The PDK used here is IHP SG13G2 with a modified .lib file: the timing, capacitance and power values were changed, while the .lef, .gds and wire RC files are unchanged. All results below are for the modified .lib, and differ from what the original PDK gives.

**src/rtl/hamming_uart_framer_pkg.sv**
```systemverilog
// Shared types and Hamming position helpers for the Hamming-coded UART framer.
package hamming_uart_framer_pkg;

    typedef enum logic [2:0] {
        ST_IDLE   = 3'd0,
        ST_START  = 3'd1,
        ST_DATA   = 3'd2,
        ST_PARITY = 3'd3,
        ST_STOP   = 3'd4
    } tx_state_t;

    localparam int HAM_POS_P1  = 1;
    localparam int HAM_POS_P2  = 2;
    localparam int HAM_POS_P4  = 4;
    localparam int HAM_POS_P8  = 8;
    localparam int HAM_MAX_POS = 15;

    function automatic int ham_code_w(input int data_w);
        return (data_w == 11) ? 15 : 7;
    endfunction

    function automatic int ham_parity_cnt(input int data_w);
        return (data_w == 11) ? 4 : 3;
    endfunction

    function automatic int ham_parity_pos(input int k);
        case (k)
            0:       return HAM_POS_P1;
            1:       return HAM_POS_P2;
            2:       return HAM_POS_P4;
            default: return HAM_POS_P8;
        endcase
    endfunction

    function automatic logic ham_is_parity_pos(input int pos);
        return (pos == HAM_POS_P1) || (pos == HAM_POS_P2) ||
               (pos == HAM_POS_P4) || (pos == HAM_POS_P8);
    endfunction

    // Position (1-based) occupied by data bit idx: the idx-th non-parity slot.
    function automatic int ham_data_pos(input int idx);
        int seen;
        int res;
        seen = 0;
        res  = 0;
        for (int pos = 1; pos <= HAM_MAX_POS; pos++) begin
            if (!ham_is_parity_pos(pos)) begin
                if (seen == idx) begin
                    res = pos;
                end
                seen = seen + 1;
            end
        end
        return res;
    endfunction

endpackage

```
**src/rtl/hamming_uart_framer_fifo.sv**
```systemverilog
// Small synchronous FIFO for encoded words; full/empty are registered flags.
module hamming_sync_fifo
    import hamming_uart_framer_pkg::*;
#(
    parameter int WIDTH = 7,
    parameter int DEPTH = 4
) (
    input  logic             clk,
    input  logic             rst,
    input  logic             push,
    input  logic             pop,
    input  logic [WIDTH-1:0] wdata,
    output logic [WIDTH-1:0] rdata,
    output logic             full,
    output logic             empty
);
    localparam int AW = $clog2(DEPTH);
    localparam int CW = AW + 1;

    logic [WIDTH-1:0] mem_r [DEPTH];
    logic [AW-1:0]    wr_ptr_r;
    logic [AW-1:0]    rd_ptr_r;
    logic [CW-1:0]    count_r;
    logic [CW-1:0]    count_nxt_s;
    logic             full_r;
    logic             empty_r;
    logic             push_ok_s;
    logic             pop_ok_s;

    // A push into a full FIFO is still accepted when a pop frees a slot this cycle
    always_comb begin
        pop_ok_s  = pop && !empty_r;
        push_ok_s = push && (!full_r || pop_ok_s);
        if (push_ok_s && !pop_ok_s) begin
            count_nxt_s = count_r + CW'(1);
        end else if (pop_ok_s && !push_ok_s) begin
            count_nxt_s = count_r - CW'(1);
        end else begin
            count_nxt_s = count_r;
        end
    end

    // Storage array, data path only
    always_ff @(posedge clk) begin
        if (push_ok_s) begin
            mem_r[wr_ptr_r] <= wdata;
        end
    end

    // Pointers, occupancy and flags
    always_ff @(posedge clk or posedge rst) begin
        if (rst) begin
            wr_ptr_r <= AW'(0);
            rd_ptr_r <= AW'(0);
            count_r  <= CW'(0);
            full_r   <= 1'b0;
            empty_r  <= 1'b1;
        end else begin
            if (push_ok_s) wr_ptr_r <= wr_ptr_r + AW'(1);
            if (pop_ok_s)  rd_ptr_r <= rd_ptr_r + AW'(1);
            count_r <= count_nxt_s;
            full_r  <= (count_nxt_s == CW'(DEPTH));
            empty_r <= (count_nxt_s == CW'(0));
        end
    end

    assign rdata = mem_r[rd_ptr_r];
    assign full  = full_r;
    assign empty = empty_r;

endmodule

```
**src/rtl/hamming_uart_framer.sv**
```systemverilog
// Hamming-encodes payloads on start edges, queues them and sends each as a UART frame.
module hamming_uart_framer
    import hamming_uart_framer_pkg::*;
#(
    parameter int DATA_W       = 4,
    parameter int CLKS_PER_BIT = 4,
    parameter int FIFO_DEPTH   = 4,
    parameter int PARITY_EN    = 0
) (
    input  logic              clk,
    input  logic              rst,
    input  logic [DATA_W-1:0] data_in,
    input  logic              start,
    output logic              tx,
    output logic              busy,
    output logic              fifo_full,
    output logic              overflow,
    output logic [7:0]        frame_cnt
);
    localparam int CODE_W = ham_code_w(DATA_W);
    localparam int NPAR   = ham_parity_cnt(DATA_W);
    localparam int BAUD_W = (CLKS_PER_BIT > 1) ? $clog2(CLKS_PER_BIT) : 1;
    localparam int BIT_W  = $clog2(CODE_W);
    localparam logic [BAUD_W-1:0] BAUD_LAST = BAUD_W'(CLKS_PER_BIT - 1);
    localparam logic [BIT_W-1:0]  BIT_LAST  = BIT_W'(CODE_W - 1);

    function automatic logic [CODE_W-1:0] ham_encode(input logic [DATA_W-1:0] d);
        logic [CODE_W-1:0] c;
        logic              p;
        c = {CODE_W{1'b0}};
        for (int i = 0; i < DATA_W; i++) begin
            c[ham_data_pos(i) - 1] = d[i];
        end
        for (int k = 0; k < NPAR; k++) begin
            p = 1'b0;
            for (int b = 0; b < CODE_W; b++) begin
                if ((((b + 1) >> k) % 2) == 1) begin
                    p = p ^ c[b];
                end
            end
            c[ham_parity_pos(k) - 1] = p;
        end
        return c;
    endfunction

    function automatic logic even_par(input logic [CODE_W-1:0] w);
        return ^w;
    endfunction

    tx_state_t         state_r;
    logic [BAUD_W-1:0] baud_r;
    logic [BIT_W-1:0]  bit_idx_r;
    logic [CODE_W-1:0] shift_r;
    logic              parity_r;
    logic              tx_r;
    logic              busy_r;
    logic              overflow_r;
    logic [7:0]        frame_cnt_r;
    logic              start_d_r;
    logic              armed_r;
    logic              strobe_s;
    logic              pop_s;
    logic              baud_done_s;
    logic              fifo_full_s;
    logic              fifo_empty_s;
    logic [CODE_W-1:0] code_s;
    logic [CODE_W-1:0] fifo_rdata_s;

    assign strobe_s    = start && !start_d_r && armed_r;
    assign code_s      = ham_encode(data_in);
    assign baud_done_s = (baud_r == BAUD_LAST);

    // Head of queue is taken when idle, or at the end of STOP for back-to-back frames
    always_comb begin
        pop_s = 1'b0;
        case (state_r)
            ST_IDLE: pop_s = !fifo_empty_s;
            ST_STOP: pop_s = baud_done_s && !fifo_empty_s;
            default: pop_s = 1'b0;
        endcase
    end

    hamming_sync_fifo #(
        .WIDTH (CODE_W),
        .DEPTH (FIFO_DEPTH)
    ) u_fifo (
        .clk   (clk),
        .rst   (rst),
        .push  (strobe_s),
        .pop   (pop_s),
        .wdata (code_s),
        .rdata (fifo_rdata_s),
        .full  (fifo_full_s),
        .empty (fifo_empty_s)
    );

    // Start edge detect (a level already high at reset release never counts) and sticky overflow
    always_ff @(posedge clk or posedge rst) begin
        if (rst) begin
            start_d_r  <= 1'b0;
            armed_r    <= 1'b0;
            overflow_r <= 1'b0;
        end else begin
            start_d_r <= start;
            armed_r   <= armed_r || !start;
            if (strobe_s && fifo_full_s && !pop_s) begin
                overflow_r <= 1'b1;
            end
        end
    end

    // Transmit sequencer; tx and busy follow the state one cycle later
    always_ff @(posedge clk or posedge rst) begin
        if (rst) begin
            state_r     <= ST_IDLE;
            baud_r      <= BAUD_W'(0);
            bit_idx_r   <= BIT_W'(0);
            shift_r     <= {CODE_W{1'b0}};
            parity_r    <= 1'b0;
            tx_r        <= 1'b1;
            busy_r      <= 1'b0;
            frame_cnt_r <= 8'd0;
        end else begin
            busy_r <= (state_r != ST_IDLE) || !fifo_empty_s;
            case (state_r)
                ST_START:  tx_r <= 1'b0;
                ST_DATA:   tx_r <= shift_r[0];
                ST_PARITY: tx_r <= parity_r;
                default:   tx_r <= 1'b1;
            endcase
            case (state_r)
                ST_IDLE: begin
                    baud_r    <= BAUD_W'(0);
                    bit_idx_r <= BIT_W'(0);
                    if (pop_s) begin
                        shift_r  <= fifo_rdata_s;
                        parity_r <= even_par(fifo_rdata_s);
                        state_r  <= ST_START;
                    end
                end
                ST_START, ST_PARITY: begin
                    if (baud_done_s) begin
                        baud_r  <= BAUD_W'(0);
                        state_r <= (state_r == ST_START) ? ST_DATA : ST_STOP;
                    end else begin
                        baud_r <= baud_r + BAUD_W'(1);
                    end
                end
                ST_DATA: begin
                    if (baud_done_s) begin
                        baud_r  <= BAUD_W'(0);
                        shift_r <= {1'b0, shift_r[CODE_W-1:1]};
                        if (bit_idx_r == BIT_LAST) begin
                            bit_idx_r <= BIT_W'(0);
                            state_r   <= (PARITY_EN != 0) ? ST_PARITY : ST_STOP;
                        end else begin
                            bit_idx_r <= bit_idx_r + BIT_W'(1);
                        end
                    end else begin
                        baud_r <= baud_r + BAUD_W'(1);
                    end
                end
                ST_STOP: begin
                    if (baud_done_s) begin
                        baud_r      <= BAUD_W'(0);
                        frame_cnt_r <= frame_cnt_r + 8'd1;
                        if (pop_s) begin
                            shift_r  <= fifo_rdata_s;
                            parity_r <= even_par(fifo_rdata_s);
                            state_r  <= ST_START;
                        end else begin
                            state_r <= ST_IDLE;
                        end
                    end else begin
                        baud_r <= baud_r + BAUD_W'(1);
                    end
                end
                default: state_r <= ST_IDLE;
            endcase
        end
    end

    assign tx        = tx_r;
    assign busy      = busy_r;
    assign fifo_full = fifo_full_s;
    assign overflow  = overflow_r;
    assign frame_cnt = frame_cnt_r;

endmodule
```
**config.mk**
```make
export PLATFORM = ihp-sg13g2
export DESIGN_NAME = hamming_uart_framer
export DESIGN_NICKNAME = d
export VERILOG_FILES = /design/src/rtl/hamming_uart_framer_pkg.sv /design/src/rtl/hamming_uart_framer_fifo.sv /design/src/rtl/hamming_uart_framer.sv
export SDC_FILE = /design/constraint.sdc
export NUM_CORES = 1
export LEC_CHECK = 0
export ABC_AREA = 1
export BUFFER_PORTS_ARGS = -buffer_cell sg13g2_buf_2
export CAP_MARGIN = 20
export CORE_MARGIN = 25
export CORE_UTILIZATION = 64
export DETAILED_ROUTE_END_ITERATION = 12
export LIB_FILES = /design/modified/sg13g2_stdcell_typ_1p20V_25C.lib
export PLACE_DENSITY_LB_ADDON = 0.12
export SYNTH_ARGS = -nofsm -noshare
export SYNTH_HDL_FRONTEND = slang
export SYNTH_HIERARCHICAL = 1
export SYNTH_SLANG_ARGS = --single-unit
```
**constraint.sdc**
```tcl
create_clock -name clk -period 2.65 [get_ports clk]
set_clock_uncertainty 0.05 [all_clocks]
set_input_delay 0 -clock clk [delete_from_list [all_inputs] [get_ports clk]]
set_output_delay 0 -clock clk [all_outputs]
set_load 0.02 [all_outputs]
```
**ihp-sg13g2_excerpts/config.mk**
```make
# From ihp-sg13g2/config.mk (excerpt)
# The design's config.mk overrides what is set with ?=.
export DONT_USE_CELLS += \
sg13g2_lgcp_1 \
sg13g2_sighold \
sg13g2_slgcp_1 \
sg13g2_dfrbp_2
export MIN_ROUTING_LAYER    ?= Metal2
export MAX_ROUTING_LAYER    ?= Metal5
```
**ihp-sg13g2_excerpts/tech.lef**
```lef
# From ihp-sg13g2/lef/sg13g2_tech.lef (excerpt)
LAYER Metal2
  TYPE ROUTING ;
  DIRECTION VERTICAL ;
  PITCH 0.48 ;
  WIDTH 0.20 ;
END Metal2
LAYER Metal3
  TYPE ROUTING ;
  DIRECTION HORIZONTAL ;
  PITCH 0.42 ;
  WIDTH 0.20 ;
END Metal3
LAYER Metal4
  TYPE ROUTING ;
  DIRECTION VERTICAL ;
  PITCH 0.48 ;
  WIDTH 0.20 ;
END Metal4
LAYER Metal5
  TYPE ROUTING ;
  DIRECTION HORIZONTAL ;
  PITCH 0.42 ;
  WIDTH 0.20 ;
END Metal5
# From ihp-sg13g2/lef/sg13g2_stdcell.lef (excerpt)
SITE CoreSite
  CLASS CORE ;
  SIZE 0.48 BY 3.78 ;
END CoreSite
```
**ihp-sg13g2_excerpts/setRC.tcl**
```tcl
# From ihp-sg13g2/setRC.tcl (excerpt)
# Resistance in kohm and capacitance in pF, per um of wire. Final timing uses extracted values instead.
set_layer_rc -layer Metal2 -resistance 2.53519E-03 -capacitance 1.69121E-04
set_layer_rc -layer Metal3 -resistance 1.54329E-03 -capacitance 1.82832E-04
set_layer_rc -layer Metal4 -resistance 6.31424E-04 -capacitance 1.66454E-04
set_layer_rc -layer Metal5 -resistance 6.84051E-04 -capacitance 8.57431E-05
set_wire_rc -signal -resistance 2.07259E-03 -capacitance 1.73072E-04
set_wire_rc -clock -resistance 2.48603E-03 -capacitance 1.44812E-04
```
**ihp-sg13g2_excerpts/modified/cells.lib**
```liberty
/* modified .lib: these are not the original PDK's values */
/* An excerpt, not the whole library; the values are the modified ones that the flow read. It holds,
   for a selection of cell families, the type with the most instances after synthesis of run 1. It
   also covers part of the worst setup path after synthesis of run 1. Some of that path's arcs have
   their delay table, with only the index points near the path's slews and loads. Further tables are
   examples, with their first few index points only. Other cells, attributes and tables are omitted.
   */
/* /design/modified/sg13g2_stdcell_typ_1p20V_25C.lib (modified) */
library (sg13g2_stdcell_typ_1p20V_25C) {
  delay_model : table_lookup;
  capacitive_load_unit (1,pf);
  leakage_power_unit : "1pW";
  time_unit : "1ns";
  voltage_unit : "1V";
  nom_voltage : 1.2;
  power_lut_template (POWER_7x7ds1) {
    variable_1 : input_transition_time;
    variable_2 : total_output_net_capacitance;
  }
  lu_table_template (TIMING_DELAY_7x7ds1) {
    variable_1 : input_net_transition;
    variable_2 : total_output_net_capacitance;
  }
  power_lut_template (passive_POWER_7x1ds1) {
    variable_1 : input_transition_time;
  }
  cell (sg13g2_a21oi_1) {
    area : 9.072;
    cell_leakage_power : 101.885;
    pin (Y) {
      direction : "output";
      function : "!((A1*A2)+B1)";
      max_capacitance : 0.3;
    }
    pin (A1) {
      direction : "input";
      capacitance : 0.00364684;
    }
    pin (A2) {
      direction : "input";
      capacitance : 0.00368988;
    }
    pin (B1) {
      direction : "input";
      capacitance : 0.00348273;
    }
  }
  cell (sg13g2_a21oi_2) {
    area : 14.5152;
    pin (Y) {
      direction : "output";
      function : "!((A1*A2)+B1)";
      max_capacitance : 0.6;
      timing () {
        related_pin : "A1";
        timing_sense : negative_unate;
        timing_type : combinational;
        cell_rise (TIMING_DELAY_7x7ds1) {
          index_1 ("0.0966, 0.174");
          index_2 ("0.001, 0.0468");
          values ( \
            "0.0989279, 0.310013", \
            "0.117952, 0.349891" \
          );
        }
      }
    }
    pin (A1) {
      direction : "input";
      capacitance : 0.00703378;
    }
    pin (A2) {
      direction : "input";
      capacitance : 0.00735714;
    }
    pin (B1) {
      direction : "input";
      capacitance : 0.00682453;
    }
  }
  cell (sg13g2_and2_1) {
    area : 9.072;
    cell_leakage_power : 162.38;
    pin (X) {
      direction : "output";
      function : "(A*B)";
      max_capacitance : 0.3;
      timing () {
        related_pin : "A";
        timing_sense : positive_unate;
        timing_type : combinational;
        cell_rise (TIMING_DELAY_7x7ds1) {
          index_1 ("0.0186, 0.0966, 0.174");
          index_2 ("0.001, 0.0234");
          values ( \
            "0.0543639, 0.110767", \
            "0.0807595, 0.137961", \
            "0.098081, 0.15596" \
          );
        }
      }
    }
    pin (A) {
      direction : "input";
      capacitance : 0.00244086;
    }
    pin (B) {
      direction : "input";
      capacitance : 0.00243468;
    }
  }
  cell (sg13g2_buf_4) {
    area : 14.5152;
    cell_leakage_power : 310.366;
    pin (X) {
      direction : "output";
      function : "A";
      max_capacitance : 1.2;
      timing () {
        related_pin : "A";
        timing_sense : positive_unate;
        timing_type : combinational;
        cell_fall (TIMING_DELAY_7x7ds1) {
          index_1 ("0.0186, 0.0966");
          index_2 ("0.001, 0.0936");
          values ( \
            "0.063069, 0.127912", \
            "0.100844, 0.166706" \
          );
        }
      }
    }
    pin (A) {
      direction : "input";
      capacitance : 0.00522003;
    }
  }
  cell (sg13g2_dfrbpq_1) {
    area : 48.9888;
    cell_leakage_power : 801.51;
    pin (Q) {
      direction : "output";
      function : "IQ";
      max_capacitance : 0.3;
      timing () {
        related_pin : "CLK";
        timing_sense : non_unate;
        timing_type : rising_edge;
        cell_fall (TIMING_DELAY_7x7ds1) {
          index_1 ("0.0186, 0.0966");
          index_2 ("0.001, 0.0234, 0.039, 0.0648");
          values ( \
            "0.137314, 0.186115, 0.216921, 0.267765", \
            "0.170786, 0.219699, 0.250627, 0.301444" \
          );
        }
      }
    }
    pin (CLK) {
      direction : "input";
      capacitance : 0.00373907;
      internal_power () {
        rise_power (passive_POWER_7x1ds1) {
          index_1 ("0.0186, 0.0966, 0.174");
          values ( \
            "0.00618621, 0.00596988, 0.00598466" \
          );
        }
      }
    }
    pin (D) {
      direction : "input";
      capacitance : 0.00191649;
    }
    pin (RESET_B) {
      direction : "input";
      capacitance : 0.00686699;
    }
    ff (IQ,IQN) {
      clear : "RESET_B'";
      clocked_on : "CLK";
      next_state : "D";
    }
  }
  cell (sg13g2_inv_1) {
    area : 5.4432;
    cell_leakage_power : 80.0141;
    pin (Y) {
      direction : "output";
      function : "!(A)";
      max_capacitance : 0.3;
    }
    pin (A) {
      direction : "input";
      capacitance : 0.0028101;
    }
  }
  cell (sg13g2_inv_2) {
    area : 7.2576;
    pin (Y) {
      direction : "output";
      function : "!(A)";
      max_capacitance : 0.6;
      timing () {
        related_pin : "A";
        timing_sense : negative_unate;
        timing_type : combinational;
        cell_rise (TIMING_DELAY_7x7ds1) {
          index_1 ("0.0186, 0.0966, 0.174");
          index_2 ("0.001, 0.0468");
          values ( \
            "0.0214582, 0.101163", \
            "0.0403962, 0.152059", \
            "0.0495918, 0.192126" \
          );
        }
      }
    }
    pin (A) {
      direction : "input";
      capacitance : 0.00556138;
    }
  }
  cell (sg13g2_nand2_1) {
    area : 7.2576;
    cell_leakage_power : 143.805;
    pin (Y) {
      direction : "output";
      function : "!(A*B)";
      max_capacitance : 0.3;
      internal_power () {
        related_pin : "B";
        rise_power (POWER_7x7ds1) {
          index_1 ("0.0186, 0.0966, 0.174");
          index_2 ("0.001, 0.0234, 0.039");
          values ( \
            "0.00115089, 0.00123794, 0.00122338", \
            "0.00106088, 0.00115762, 0.00116069", \
            "0.00112952, 0.00112124, 0.00114313" \
          );
        }
      }
    }
    pin (A) {
      direction : "input";
      capacitance : 0.00366513;
    }
    pin (B) {
      direction : "input";
      capacitance : 0.00378221;
    }
  }
  cell (sg13g2_nand2_2) {
    area : 10.8864;
    pin (Y) {
      direction : "output";
      function : "!(A*B)";
      max_capacitance : 0.6;
      timing () {
        related_pin : "A";
        timing_sense : negative_unate;
        timing_type : combinational;
        cell_fall (TIMING_DELAY_7x7ds1) {
          index_1 ("0.0186, 0.0966, 0.174, 0.3294");
          index_2 ("0.001, 0.0468");
          values ( \
            "0.0247055, 0.114353", \
            "0.0433111, 0.151198", \
            "0.0538089, 0.1832", \
            "0.0679386, 0.233551" \
          );
        }
      }
    }
    pin (A) {
      direction : "input";
      capacitance : 0.00710136;
    }
    pin (B) {
      direction : "input";
      capacitance : 0.00725568;
    }
  }
  cell (sg13g2_nor2_1) {
    area : 7.2576;
    cell_leakage_power : 70.485;
    pin (Y) {
      direction : "output";
      function : "!(A+B)";
      max_capacitance : 0.3;
      timing () {
        related_pin : "B";
        timing_sense : negative_unate;
        timing_type : combinational;
        cell_rise (TIMING_DELAY_7x7ds1) {
          index_1 ("0.0186, 0.0966");
          index_2 ("0.001, 0.0234");
          values ( \
            "0.0489123, 0.23168", \
            "0.0804793, 0.280399" \
          );
        }
      }
    }
    pin (A) {
      direction : "input";
      capacitance : 0.00297987;
    }
    pin (B) {
      direction : "input";
      capacitance : 0.00286068;
    }
  }
  cell (sg13g2_o21ai_1) {
    area : 9.072;
    cell_leakage_power : 212.755;
    pin (Y) {
      direction : "output";
      function : "!((A1+A2)*B1)";
      max_capacitance : 0.3;
      timing () {
        related_pin : "A2";
        timing_sense : negative_unate;
        timing_type : combinational;
        cell_rise (TIMING_DELAY_7x7ds1) {
          index_1 ("0.0186, 0.0966");
          index_2 ("0.001, 0.0234, 0.039");
          values ( \
            "0.0514657, 0.1904, 0.284888", \
            "0.0773497, 0.221753, 0.31655" \
          );
        }
      }
      internal_power () {
        related_pin : "B1";
        rise_power (POWER_7x7ds1) {
          index_1 ("0.0186, 0.0966, 0.174");
          index_2 ("0.001, 0.0234, 0.039");
          values ( \
            "0.00113925, 0.00148473, 0.0014796", \
            "0.00103608, 0.00132595, 0.00135217", \
            "0.00113583, 0.00122864, 0.00132037" \
          );
        }
      }
    }
    pin (A1) {
      direction : "input";
      capacitance : 0.0034727;
    }
    pin (A2) {
      direction : "input";
      capacitance : 0.00344082;
    }
    pin (B1) {
      direction : "input";
      capacitance : 0.00330592;
    }
  }
  cell (sg13g2_tiehi) {
    area : 7.2576;
    cell_leakage_power : 73.7439;
    pin (L_HI) {
      direction : "output";
      function : "1";
    }
  }
  cell (sg13g2_xnor2_1) {
    area : 14.5152;
    cell_leakage_power : 274.621;
    pin (Y) {
      direction : "output";
      function : "!(A^B)";
      max_capacitance : 0.3;
      timing () {
        related_pin : "A";
        timing_sense : non_unate;
        timing_type : combinational;
        cell_rise (TIMING_DELAY_7x7ds1) {
          index_1 ("0.0186, 0.0966, 0.174");
          index_2 ("0.001, 0.0234");
          values ( \
            "0.0609236, 0.208785", \
            "0.0917703, 0.244813", \
            "0.110933, 0.275931" \
          );
        }
      }
    }
    pin (A) {
      direction : "input";
      capacitance : 0.00624019;
    }
    pin (B) {
      direction : "input";
      capacitance : 0.00564802;
    }
  }
}
```
Results with the modified .lib:
### Word level (Yosys, flattened, before mapping)

Memories as Yosys holds them, arrays and structs flattened.
Index checks and enable logic that the tools add are counted.

* add/sub/neg operators: 7
* eq/ne operators: 12
* muxes and demuxes: 26
* bitwise gates (word level): 6
* reductions and logical operators: 34

Operator list (count)
* $mux 3: 10
* $mux 7: 3
* $pmux 7 s3: 1
* $pmux 3 s4: 1
* $ne 2x2->1 const B: 5
* $eq 3x3->1 const B: 3
* $logic_and 1x1->1: 9
* $add 8x1->8 const B: 1
* $logic_not 1->1: 7
* $reduce_xor 7->1: 1
* $add 2x1->2 const B: 3
* $add 3x1->3 const B: 2
* $eq 3x2->1 const B: 2
* $logic_not 3->1: 2
* $pmux 3 s2: 1
* $reduce_and 2->1: 3
* $reduce_bool 2->1: 3
* $reduce_bool 3->1: 2
* $xor 1x1->1: 6
* $mux 1: 5
* $reduce_and 5->1: 1
* $pmux 1 s2: 2
* $pmux 2 s2: 1
* $reduce_or 4->1: 1
* 8 further kinds: 10

* register bits: 38
* bits in writable memories: 28
* output and inout bits: 12
* logic and storage cells: 102
* memories kept: 1

Memories
* u_fifo.mem_r: words 4, width 7, read ports 1, clocked after memory_dff 0, wr ports 1, RTL line hamming_uart_framer_fifo.sv:20 `logic [WIDTH-1:0] mem_r [DEPTH];`

### Logic depth before layout (Yosys ltp)

Gate-level depths: netlist of run 1.

* depth after elaboration: 11
* depth in mapped cells: 12
* gate-level depth less buffers: 12

### Cells and area by module

Netlist of run 1, hierarchy kept.

Modules (own cells, without submodules)
* hamming_sync_fifo: instances 1, cells each 193, area each 3104.2 um2, seq. area each 1812.6 um2
* hamming_uart_framer: instances 1, cells each 183, area each 2783.3 um2, seq. area each 1420.7 um2

### Worst setup path after synthesis of run 1

OpenSTA, ideal clock, no wires.

* path kind: register to register
* start: reg state_r[0]
* end: mem u_fifo.mem_r[1][0]
* library setup time: 112 ps
* arrival: 1295 ps
* slack: 1193 ps
* stages on the path, launching flop included: 11
* buffers on the path: 1
* period minus slack after synthesis: 1457 ps
* path through: dfrbpq_1 -> nor2_2 -> o21ai_1 -> nor2_1 -> nand2_2 -> a21oi_2 -> nand2_1 -> inv_2 -> nand2_2 -> buf_4 -> o21ai_1

* cells in the longest elaborated chain, start to end: 7

Ends and longest elaborated chain
* start, declared: RTL line hamming_uart_framer.sv:50 `tx_state_t state_r;`
* start signal, assigned: RTL line hamming_uart_framer.sv:144 `state_r <= (state_r == ST_START) ? ST_DATA : ST_STOP;`
* start signal, assigned: RTL line hamming_uart_framer.sv:155 `state_r <= (PARITY_EN != 0) ? ST_PARITY : ST_STOP;`
* $eq 3x3->1 / $logic_not 3->1 (equally long branches): RTL line hamming_uart_framer.sv:76 `case (state_r)`
* $pmux 1 s2 (*): RTL line hamming_uart_framer.sv:76
* named net pop_s: RTL line hamming_uart_framer.sv:62 `logic pop_s;`
* $logic_and 1x1->1 (*): RTL line hamming_uart_framer_fifo.sv:32 `pop_ok_s = pop && !empty_r;`
* $logic_or 1x1->1 (*): RTL line hamming_uart_framer_fifo.sv:33 `push_ok_s = push && (!full_r || pop_ok_s);`
* $logic_and 1x1->1 (*): RTL line hamming_uart_framer_fifo.sv:33
* $mux 1 (*): RTL line hamming_uart_framer_fifo.sv:45 `if (push_ok_s) begin`
* $mux 1 (implied by the code) (*): RTL line hamming_uart_framer_fifo.sv:46 `mem_r[wr_ptr_r] <= wdata;`
* end, declared: RTL line hamming_uart_framer_fifo.sv:20

Mark *: on every way through the listed nets, which the timed path passes. The rest lies on a longest branch.

### Worst setup path in the final report of run 1

* start: reg armed_r
* end: mem u_fifo.mem_r[3][4]

* cells in the longest elaborated chain, start to end: 4

Ends and longest elaborated chain
* start, declared: RTL line hamming_uart_framer.sv:60 `logic armed_r;`
* start signal, assigned: RTL line hamming_uart_framer.sv:105 `armed_r <= armed_r || !start;`
* $logic_and 1x1->1: RTL line hamming_uart_framer.sv:69 `assign strobe_s = start && !start_d_r && armed_r;`
* named net strobe_s: RTL line hamming_uart_framer.sv:61 `logic strobe_s;`
* $logic_and 1x1->1: RTL line hamming_uart_framer_fifo.sv:33
* $mux 1: RTL line hamming_uart_framer_fifo.sv:45
* $mux 1 (implied by the code): RTL line hamming_uart_framer_fifo.sv:46

The timed path passes the listed nets, and every way through them passes these cells.

### The excerpt's cells in the synthesized netlist of run 1

Instances and area
* nand2_1: count 116, area 841.9 um2
* dfrbpq_1: count 66, area 3233.3 um2
* o21ai_1: count 42, area 381.0 um2
* inv_1: count 38, area 206.8 um2
* xnor2_1: count 18, area 261.3 um2
* a21oi_1: count 18, area 163.3 um2
* and2_1: count 8, area 72.6 um2
* nor2_1: count 8, area 58.1 um2
* nand2_2: count 7, area 76.2 um2
* buf_4: count 4, area 58.1 um2
* a21oi_2: count 1, area 14.5 um2
* inv_2: count 1, area 7.3 um2
* tiehi: count 1, area 7.3 um2
* other types (13): count 48, area 506.0 um2
* all cells: count 376, area 5887.5 um2

### Cell delays on the worst setup path before layout of run 1

OpenSTA, ideal clock, no wires.

* path kind: register to register
* clock arrival at the launching flip-flop: 0.0000 ns

Arc by arc
* dfrbpq_1: arc CLK -> Q, transitions rise -> fall, input transition 0.0000 ns, fanout 7, load capacitance 0.0275 pF, arc delay 0.1861 ns
* nor2_2: arc A -> Y, transitions fall -> rise, input transition 0.0808 ns, fanout 4, load capacitance 0.0138 pF, arc delay 0.1372 ns
* o21ai_1: arc B1 -> Y, transitions rise -> fall, input transition 0.1131 ns, fanout 2, load capacitance 0.0060 pF, arc delay 0.0707 ns
* nor2_1: arc B -> Y, transitions fall -> rise, input transition 0.0552 ns, fanout 3, load capacitance 0.0140 pF, arc delay 0.1748 ns
* nand2_2: arc A -> Y, transitions rise -> fall, input transition 0.1875 ns, fanout 6, load capacitance 0.0263 pF, arc delay 0.1283 ns
* a21oi_2: arc A1 -> Y, transitions fall -> rise, input transition 0.1017 ns, fanout 4, load capacitance 0.0168 pF, arc delay 0.1735 ns
* nand2_1: arc A -> Y, transitions rise -> fall, input transition 0.1620 ns, fanout 2, load capacitance 0.0091 pF, arc delay 0.0991 ns
* inv_2: arc A -> Y, transitions fall -> rise, input transition 0.0770 ns, fanout 2, load capacitance 0.0144 pF, arc delay 0.0660 ns
* nand2_2: arc A -> Y, transitions rise -> fall, input transition 0.0558 ns, fanout 6, load capacitance 0.0231 pF, arc delay 0.0810 ns
* buf_4: arc A -> X, transitions fall -> fall, input transition 0.0745 ns, fanout 10, load capacitance 0.0336 pF, arc delay 0.1132 ns
* o21ai_1: arc A2 -> Y, transitions fall -> rise, input transition 0.0420 ns, fanout 1, load capacitance 0.0019 pF, arc delay 0.0649 ns

* arrival: 1.2947 ns
* required time: 2.4876 ns
* slack: 1.1928 ns

Results with the modified .lib:
==> results.md, run 1 <==
- The flow ran to the end, but the final reports show violations.
- The checks that failed: fanout limit.
- Setup repair after global routing left no endpoint under its margin.
- The end point of the critical path is u_fifo/mem_r[3][4]$_DFFE_PP_.
- The first global-routing pass estimated 15300 um of wire.
- The signal on the critical path passes through inv_1, nor3_1, inv_1, a21oi_2, nand2_1, inv_2, nand2_2, buf_1, o21ai_1.
- The class of the most critical setup path is reg2reg.
- The number of antenna violations at the first check in global routing is 0.
- The wire length on Metal2 is about 5300 um.
- The vias after detailed routing is around 2700.
- The final weighted congestion in routability-driven placement is between 0.5 and 0.6.
- The slack of the worst reg-to-reg path is between 600 and 700 ps.
- Measured along the y axis, the die boundary spans about 150 um.
- The number of H-tree branching levels is 4.
- The sum of buffers and inverters on the critical path is 4.
- On the final layout, the worst hold slack is 50.8 ps.
- The headroom to the max-slew limit is 78.0%.
- The worst ir drop on vdd is 4440 uV.
- The standby leakage power is ~200 nW.
- The cell sitting at the root of the clock tree is a buf_4.
- The highest metal layer with signal wires is Metal4.
- The total count of hold-check failures in the final report was 0.
- Sequential cells were found to cover a little over half of the synthesized design area.
- Once detailed placement completed, the half-perimeter wirelength came to between 6000 and 7000 um.
- Setup violations remaining at the end of the flow were counted as 0.
- The cell area after technology mapping is 5890 sq um.
- TritonCTS built the clock tree.
- The sum of overflow across all layers after global routing is 0.
- Summed over all nets, wire length on Metal3 after detailed routing comes to roughly 3600 um.
- Across every metal layer, demand over resource in global routing totals 6.22%.
- In this run the critical register-to-register path is captured at u_fifo/mem_r[3][4]$_DFFE_PP_.
- Detailed routing placed a total of 217 um of wire on Metal4.
- Once the clock tree was built, the setup fixing pass inserted 0 buffers.
- The number of global-route vias before repair is roughly 2600.
- Once detail routing completed, the nets flagged for antenna violations numbered 0.
- In this run, synthesis produced a sequential element count of 66.
- The count of maximum capacitance violations is 0.
- The class of the worst hold path is in2reg.
- The critical path crosses 9 cells after its start point.
- The required time reported for the critical path endpoint is between 2000 and 3000 ps.
- The final-report max-slew violation count is 0.
- For the worst setup path, the data arrival time is 2200 ps.
- The final cycle utilization of the critical path is 74.7%.
- The number of violations reported at the end of detailed-routing iteration 0 is roughly 300.
- The number of design rule violations left after detail routing is 0.
- Entering global routing, the biggest net connects 17 pins.
- The area of the die is approximately 21000 sq um.
- The post-route minimum period is between 1500 and 2000 ps.
- For this design, the slowest cell found on the critical path is nor3_1.
- The netlist uses 26 different library cells.
- STA classifies the critical path endpoint as a flip-flop.
- Clock latency on the worst-skew pair, taken at its later pin, is 390 ps.
- The number of nets in the layout is 461.
- For the pin with the worst max-slew slack, the measured transition is roughly 550 ps.
- The count of inserted tapcells is 0.
- The detailed-route vias per instance is 5.69.
- Before antenna repair, the detailed router went through 4 iterations.
- The effective utilization at floorplan is about two thirds.
- The row count is 24.
- TritonCTS created 17 clock buffers.
- Relative to the synthesized area, the layout overhead comes to 16.8%.
- The largest stage delay on the critical path is approximately 450 ps.
- During placement, the flow inserted port buffers numbering 18.
- Along the worst path, the maximum fanout reaches 8.
- In this run the power density over the cells is between 400 and 500 nW/um^2.
- The kind of cell with the highest combined delay on the critical path is simple AND/OR/NAND/NOR gates.
- The horizontal die dimension is approximately 150 um.
- Synthesis produced a netlist whose cell count is ~380.
- The launch point of the worst hold path is start.
- In the final layout, the share of cells above drive strength 1 is between 10% and 20%.
- The total negative slack is 0 ps.
- The number of cells on the worst reg-to-reg path is 9.
- The highest clock rate is just over 500 MHz.
- Clock-pin slew was measured on the worst setup and hold paths at about 40 ps.
- Counting every sink on the clock net gives 66.
- The average routed wire per standard cell is 19.6 um.
- The startpoint identified for the worst register-to-register timing path is armed_r$_DFF_PP0_.
- The number of antenna diodes in the final layout is 0.
- In this run the mean area of a mapped cell was between 15 and 20 sq um.
- The I/O pin total is 19.
- For this block, the routed nets add up to 9120 um of wire.
- The yosys synthesis warning count is 4.
- The number of max-fanout violations in the final report is 1.
- The longest clock path from root to sink contains 2 buffers.
- The floorplan step defined a core boundary enclosing about 8600 sq um.
- The critical path launch point type is a flip-flop.
- Counting stages on the worst path, the most repeated cell is inv_1.
- The origin of the worst setup path is armed_r$_DFF_PP0_.
-- registers in the layout (all words and copies together), names as in the netlist --
register         flops
frame_cnt            8
parity_r             1
u_fifo/full          1
busy                 1
start_d_r            1
baud_r               2
armed_r              1
state_r              3
u_fifo/mem_r        28
overflow             1
bit_idx_r            3
u_fifo/rd_ptr_r      2
tx                   1
u_fifo/count_r       3
shift_r              7
u_fifo/empty         1
u_fifo/wr_ptr_r      2
-- repair_timing --
| action | 4_1_cts | 5_1_grt |
|---|---|---|
| endpoints found under the hold margin | 37 | 0 |
| hold buffers | 6 | 0 |
| gates resized for setup | 0 | 0 |
-- worst reg2reg max path, stage delays in order, from the launching register on --
cell and delay (ps):
dfrbpq_1 170, inv_1 60, nor3_1 450, inv_1 240
a21oi_2 260, nand2_1 130, inv_2 90, nand2_2 120
buf_1 180, o21ai_1 130
-- metrics by stage --
step	util (%)	area (sq um)	total power [mW]	cells	setup WS, ps
after floorplan	-	6080	2.00	403	1190
after global placement	72.6	6260	2.20	429	881
after detailed placement	72.6	6260	2.25	429	782
after CTS	79.8	6880	3.14	466	741
after global routing	79.8	6880	3.36	466	490
final	79.8	6880	3.13	466	671
-- cells by family after synthesis --
group                  synth area share, %
other                                0.123
buffers and inverters                 5.64
AND/OR/NAND/NOR                       23.4
flip-flops                            54.9
AO/OA/AOI/OAI                         10.8
XOR/XNOR                              5.18
-- cells in the mapped netlist --
cell type / n / area (sq um)
nand2_1: 116 / 842
dfrbpq_1: 66 / 3230
o21ai_1: 42 / 381
inv_1: 38 / 207
a21oi_1: 18 / 163
xnor2_1: 18 / 261
nand3_1: 14 / 127
and2_1: 8 / 72.6
nor2_1: 8 / 58.1
a22oi_1: 7 / 75.9
nand2_2: 7 / 76.2
nand4_1: 7 / 76.2
buf_4: 4 / 58.1
nand2b_1: 4 / 36.3
xor2_1: 3 / 43.5
and3_1: 2 / 25.4
buf_1: 2 / 14.5
inv_4: 2 / 21.8
nor2_2: 2 / 21.8
nor3_1: 2 / 18.1
a21oi_2: 1 / 14.5
buf_8: 1 / 23.6
inv_2: 1 / 7.26
nor2b_1: 1 / 9.07
nor2b_2: 1 / 12.7
tiehi: 1 / 7.26
-- how the worst min path moves through the flow --
| stage | to | slack, ps | cells after the start |
|---|---|---|---|
| after global placement | start_d_r$_DFF_PP0_ | 50 | 1 |
| after CTS | start_d_r$_DFF_PP0_ | 40 | 2 |
| final | start_d_r$_DFF_PP0_ | 50 | 2 |
| after detailed placement | start_d_r$_DFF_PP0_ | 60 | 1 |
| after floorplan | start_d_r$_DFF_PP0_ | -20 | 0 |
| after global routing | start_d_r$_DFF_PP0_ | 20 | 2 |
-- power breakdown --
part	internal, mW	switching (mW)	total, mW
clock	0.500	0.360	0.860
combinational	0.278	0.742	1.02
sequential	1.06	0.190	1.25
-- cell usage in the layout, fill, tap and decap left out, types with 2 or more instances in the layout --
cell	synthesis	final
xor2_1	3	3
nand2b_1	4	4
nor2_2	2	2
nor3_1	2	2
and3_1	2	2
buf_8	1	16
nand2_2	7	7
nand3_1	14	14
inv_4	2	2
dfrbpq_1	66	66
buf_1	2	15
nand2_1	116	116
dlygate4sd3_1	0	6
a21oi_1	18	18
nor2_1	8	8
xnor2_1	18	18
a22oi_1	7	7
inv_1	38	38
buf_2	0	32
tiehi	1	28
o21ai_1	42	42
nand4_1	7	7
and2_1	8	8
-- final cells by class --
class                           count  area [sq um]
Clock buffer                       31           519
Fill cell                         357          1750
Inverter                           41           236
Multi-Input combinational cell    261          2320
Sequential cell                    66          3230
Tie cell                           28           203
Timing Repair Buffer               39           370
-- layer usage --
metal   track usage [%]  vias to the layer above
Metal1                -                     1412
Metal5                0                        -
Metal3             9.01                       64
Metal4                0                        0
Metal2             16.8                     1174
Power figures use the tool's default switching activity.
==> inputs of run 2 (changes only) <==
Settings changed: CORE_UTILIZATION 64 to 60.
Clock period 2.65 ns to 1.95 ns, I/O delays scaled along.
Results with the modified .lib:
==> run 2 against run 1 <==
  * The flow still finishes with violations (fanout limit)
  * Utilization down 5.5 points
  * Clock-buffer cell count is the same
  * Register-to-register slack got worse by 410 ps
  * Maximum frequency is 17% higher
  * Critical endpoint is now u_fifo/mem_r[3][5]$_DFFE_PP_
==> results.md, run 2 (synthesized netlist as in run 1, its figures left out) <==
- The run finished, with violations left.
- The checks that failed: fanout limit.
- The final layout contains routed wiring with a total length of approximately 9000 um.
- In this run the tightest slew margin relative to its limit is 88.2%.
- The maximum fanout count along the critical path is 8.
- Clock tree synthesis selected as its root buffer the cell buf_4.
- The number of detailed-routing iterations run before antenna repair is 4.
- In the layout the commonest cells are 116 x nand2_1, 66 x dfrbpq_1, 42 x o21ai_1, 38 x inv_1, 34 x buf_2.
- The die covers around 22000 sq um.
- The final weighted congestion in routability-driven placement is just under 0.5.
- In the global route stage, Metal3 resource usage came out at around 8.4%.
- The clock passes through at most 2 buffers.
- VDD sags by at most 10500 uV.
- The min-delay analysis places its worst path in the category in2reg.
- u_fifo/mem_r holds more flip-flops than any other register.
- The effective utilization at floorplan is 63.3%.
- For this run, the top clock speed supported by timing is between 500 and 600 MHz.
- The largest single stage delay on the critical path is between 200 and 250 ps.
- The sum of overflow across all layers after global routing is 0.
- The flip-flop count of the largest register after layout is 28.
- The Metal4 layer usage reported by global route is 0%.
- Grouping stages by cell kind, the critical path spends the most delay in simple AND/OR/NAND/NOR gates.
- The post-route netlist has between 10 and 15% of its cells at a drive strength greater than 1.
- The number of max-fanout violations in the final report is 1.
- The die is 149 um tall.
- The critical path in this run is classified as reg2reg.
- During tapcell insertion the tool placed 0 well taps.
- The number of diodes added for antenna fixing is 0.
- The busiest layer in global routing is Metal2.
- The count of maximum capacitance violations is 0.
- The floorplan step set the die width to roughly 150 um.
- The worst setup path is launched from a flip-flop.
- The register clock-pin slew on the reported worst setup and hold paths is around 40 ps.
- Setup repair after global routing left no endpoint under its margin.
- The total negative slack is 0 ps.
- The worst-margin pin slew is 297 ps.
- Power comes to 4.26 mW.
- The final cycle utilization of the critical path is between 80% and 90%.
- The area growth from synthesis to layout is 17.3%.
- The post-CTS setup buffer count is 0.
- The worst endpoint data arrival time is between 1500 and 2000 ps.
- The total count of hold-check failures in the final report is 0.
- The slowest stage of the critical path belongs to the cell dfrbpq_1.
- Dividing the detail-routed via count by the number of cells gives 5.61.
- The row count is 25.
- The vias after detailed routing is around 2600.
- The pin count of the biggest net entering global routing is 17.
- The remaining number of nets flagged by the antenna check after routing is 0.
- The sum of buffers and inverters on the critical path is 2.
- The H-tree was split into 4 levels.
- The standby leakage power is between 200 and 300 nW.
- The first global-routing pass estimated ~15000 um of wire.
- Counting I/O delays and the setup requirement, the final critical path takes ~1700 ps.
- Setup violations remaining at the end of the flow were counted as 0.
- The clock buffer count from CTS is 17.
- After detailed routing, the average wire length per cell comes to roughly 20 um.
- The number of global-route vias before repair came to approximately 2600.
- Detailed placement finished with a half-perimeter wire length of around 7000 um.
- The most common cell after layout, fill and taps aside is nand2_1.
- STA puts the critical path data required time at about 2200 ps.
- For this block, the initial DRC count from the detailed router was roughly 250.
- The number of antenna violations at the first check in global routing is 0.
- The fraction of Metal2 tracks used by global routing is 16.7%.
- The net count of the finished layout is 463.
- For this run, the total global-route usage over all layers was measured as about 6.0%.
- The number of buffers inserted by port buffering is 18.
- The total power divided by cell area is around 620 nW/um^2.
- The number of sinks on the clock net is 66.
- For the worst-skew pair, the clock arrives at the later sink with an insertion delay of around 390 ps.
- In this run the count of I/O pins placed on the die edge is 19.
- The final-report max-slew violation count is 0.
- After detailed routing, the number of remaining DRC violations is 0.
- The TritonCTS clock tree is done.
- Walking the worst path, the cells encountered are nor2_2, o21ai_1, nor2_2, nand2_2, a21oi_2, nand2_1, inv_2, nand2_2, buf_1, o21ai_1.
- The nature of the critical path endpoint is a flip-flop.
- The area of the core is about 9300 sq um.
-- run 2: changes by cell type in the layout (fill, tap and decap cells not counted), sizes merged --
cell,change
buf,+2
-- run 2: area by class of cell --
type	count	area, sq um
tie cells	28	203
repair buffers	41	396
multi-input cells	261	2320
clock buffers	31	519
fillers	416	2390
flip-flops and latches	66	3230
inverters	41	236
-- run 2: final timing paths --
path / startpoint / to / slack (ps) / cells past startpoint
worst min-delay path: start / start_d_r$_DFF_PP0_ / 40 / 2
worst min register to register: overflow$_DFFE_PP0P_ / overflow$_DFFE_PP0P_ / 210 / 1
min in group asynchronous: rst / u_fifo/rd_ptr_r[1]$_DFFE_PP0P_ / 270 / 3
worst max register to register: state_r[0]$_DFFE_PP0P_ / u_fifo/mem_r[3][5]$_DFFE_PP_ / 260 / 10
max in group asynchronous: rst / shift_r[3]$_DFFE_PP0P_ / 1000 / 5
worst max-delay path: state_r[0]$_DFFE_PP0P_ / u_fifo/mem_r[3][5]$_DFFE_PP_ / 260 / 10
-- run 2: metrics by stage --
step                util (%)  instance area (sq um)  cells  hold WS [ps]  setup slack [ps]
global route            74.3                   6910    468          33.5              91.5
finish                  74.3                   6910    468          41.6               262
global placement        67.6                   6290    431          53.5               217
CTS                     74.2                   6900    468          31.3               191
floorplan                  -                   6080    403         -21.3               493
detailed placement      67.6                   6290    431          52.5               206
-- run 2: repair_timing --
item	4_1_cts	5_1_grt
hold buffers	6	0
gates resized for setup	0	1
hold endpoints to repair	38	0
setup endpoints to repair	0	4
-- run 2: per-layer routing --
metal | routed length (um) | vias to the layer above
Metal5 | 7 | -
Metal4 | 223 | 4
Metal3 | 3590 | 66
Metal2 | 5320 | 1151
Metal1 | - | 1406
-- run 2: power breakdown --
| group | switching (mW) | internal (mW) | total, mW |
|---|---|---|---|
| combinational | 1.01 | 0.381 | 1.39 |
| sequential | 0.268 | 1.44 | 1.70 |
| clock | 0.485 | 0.679 | 1.16 |
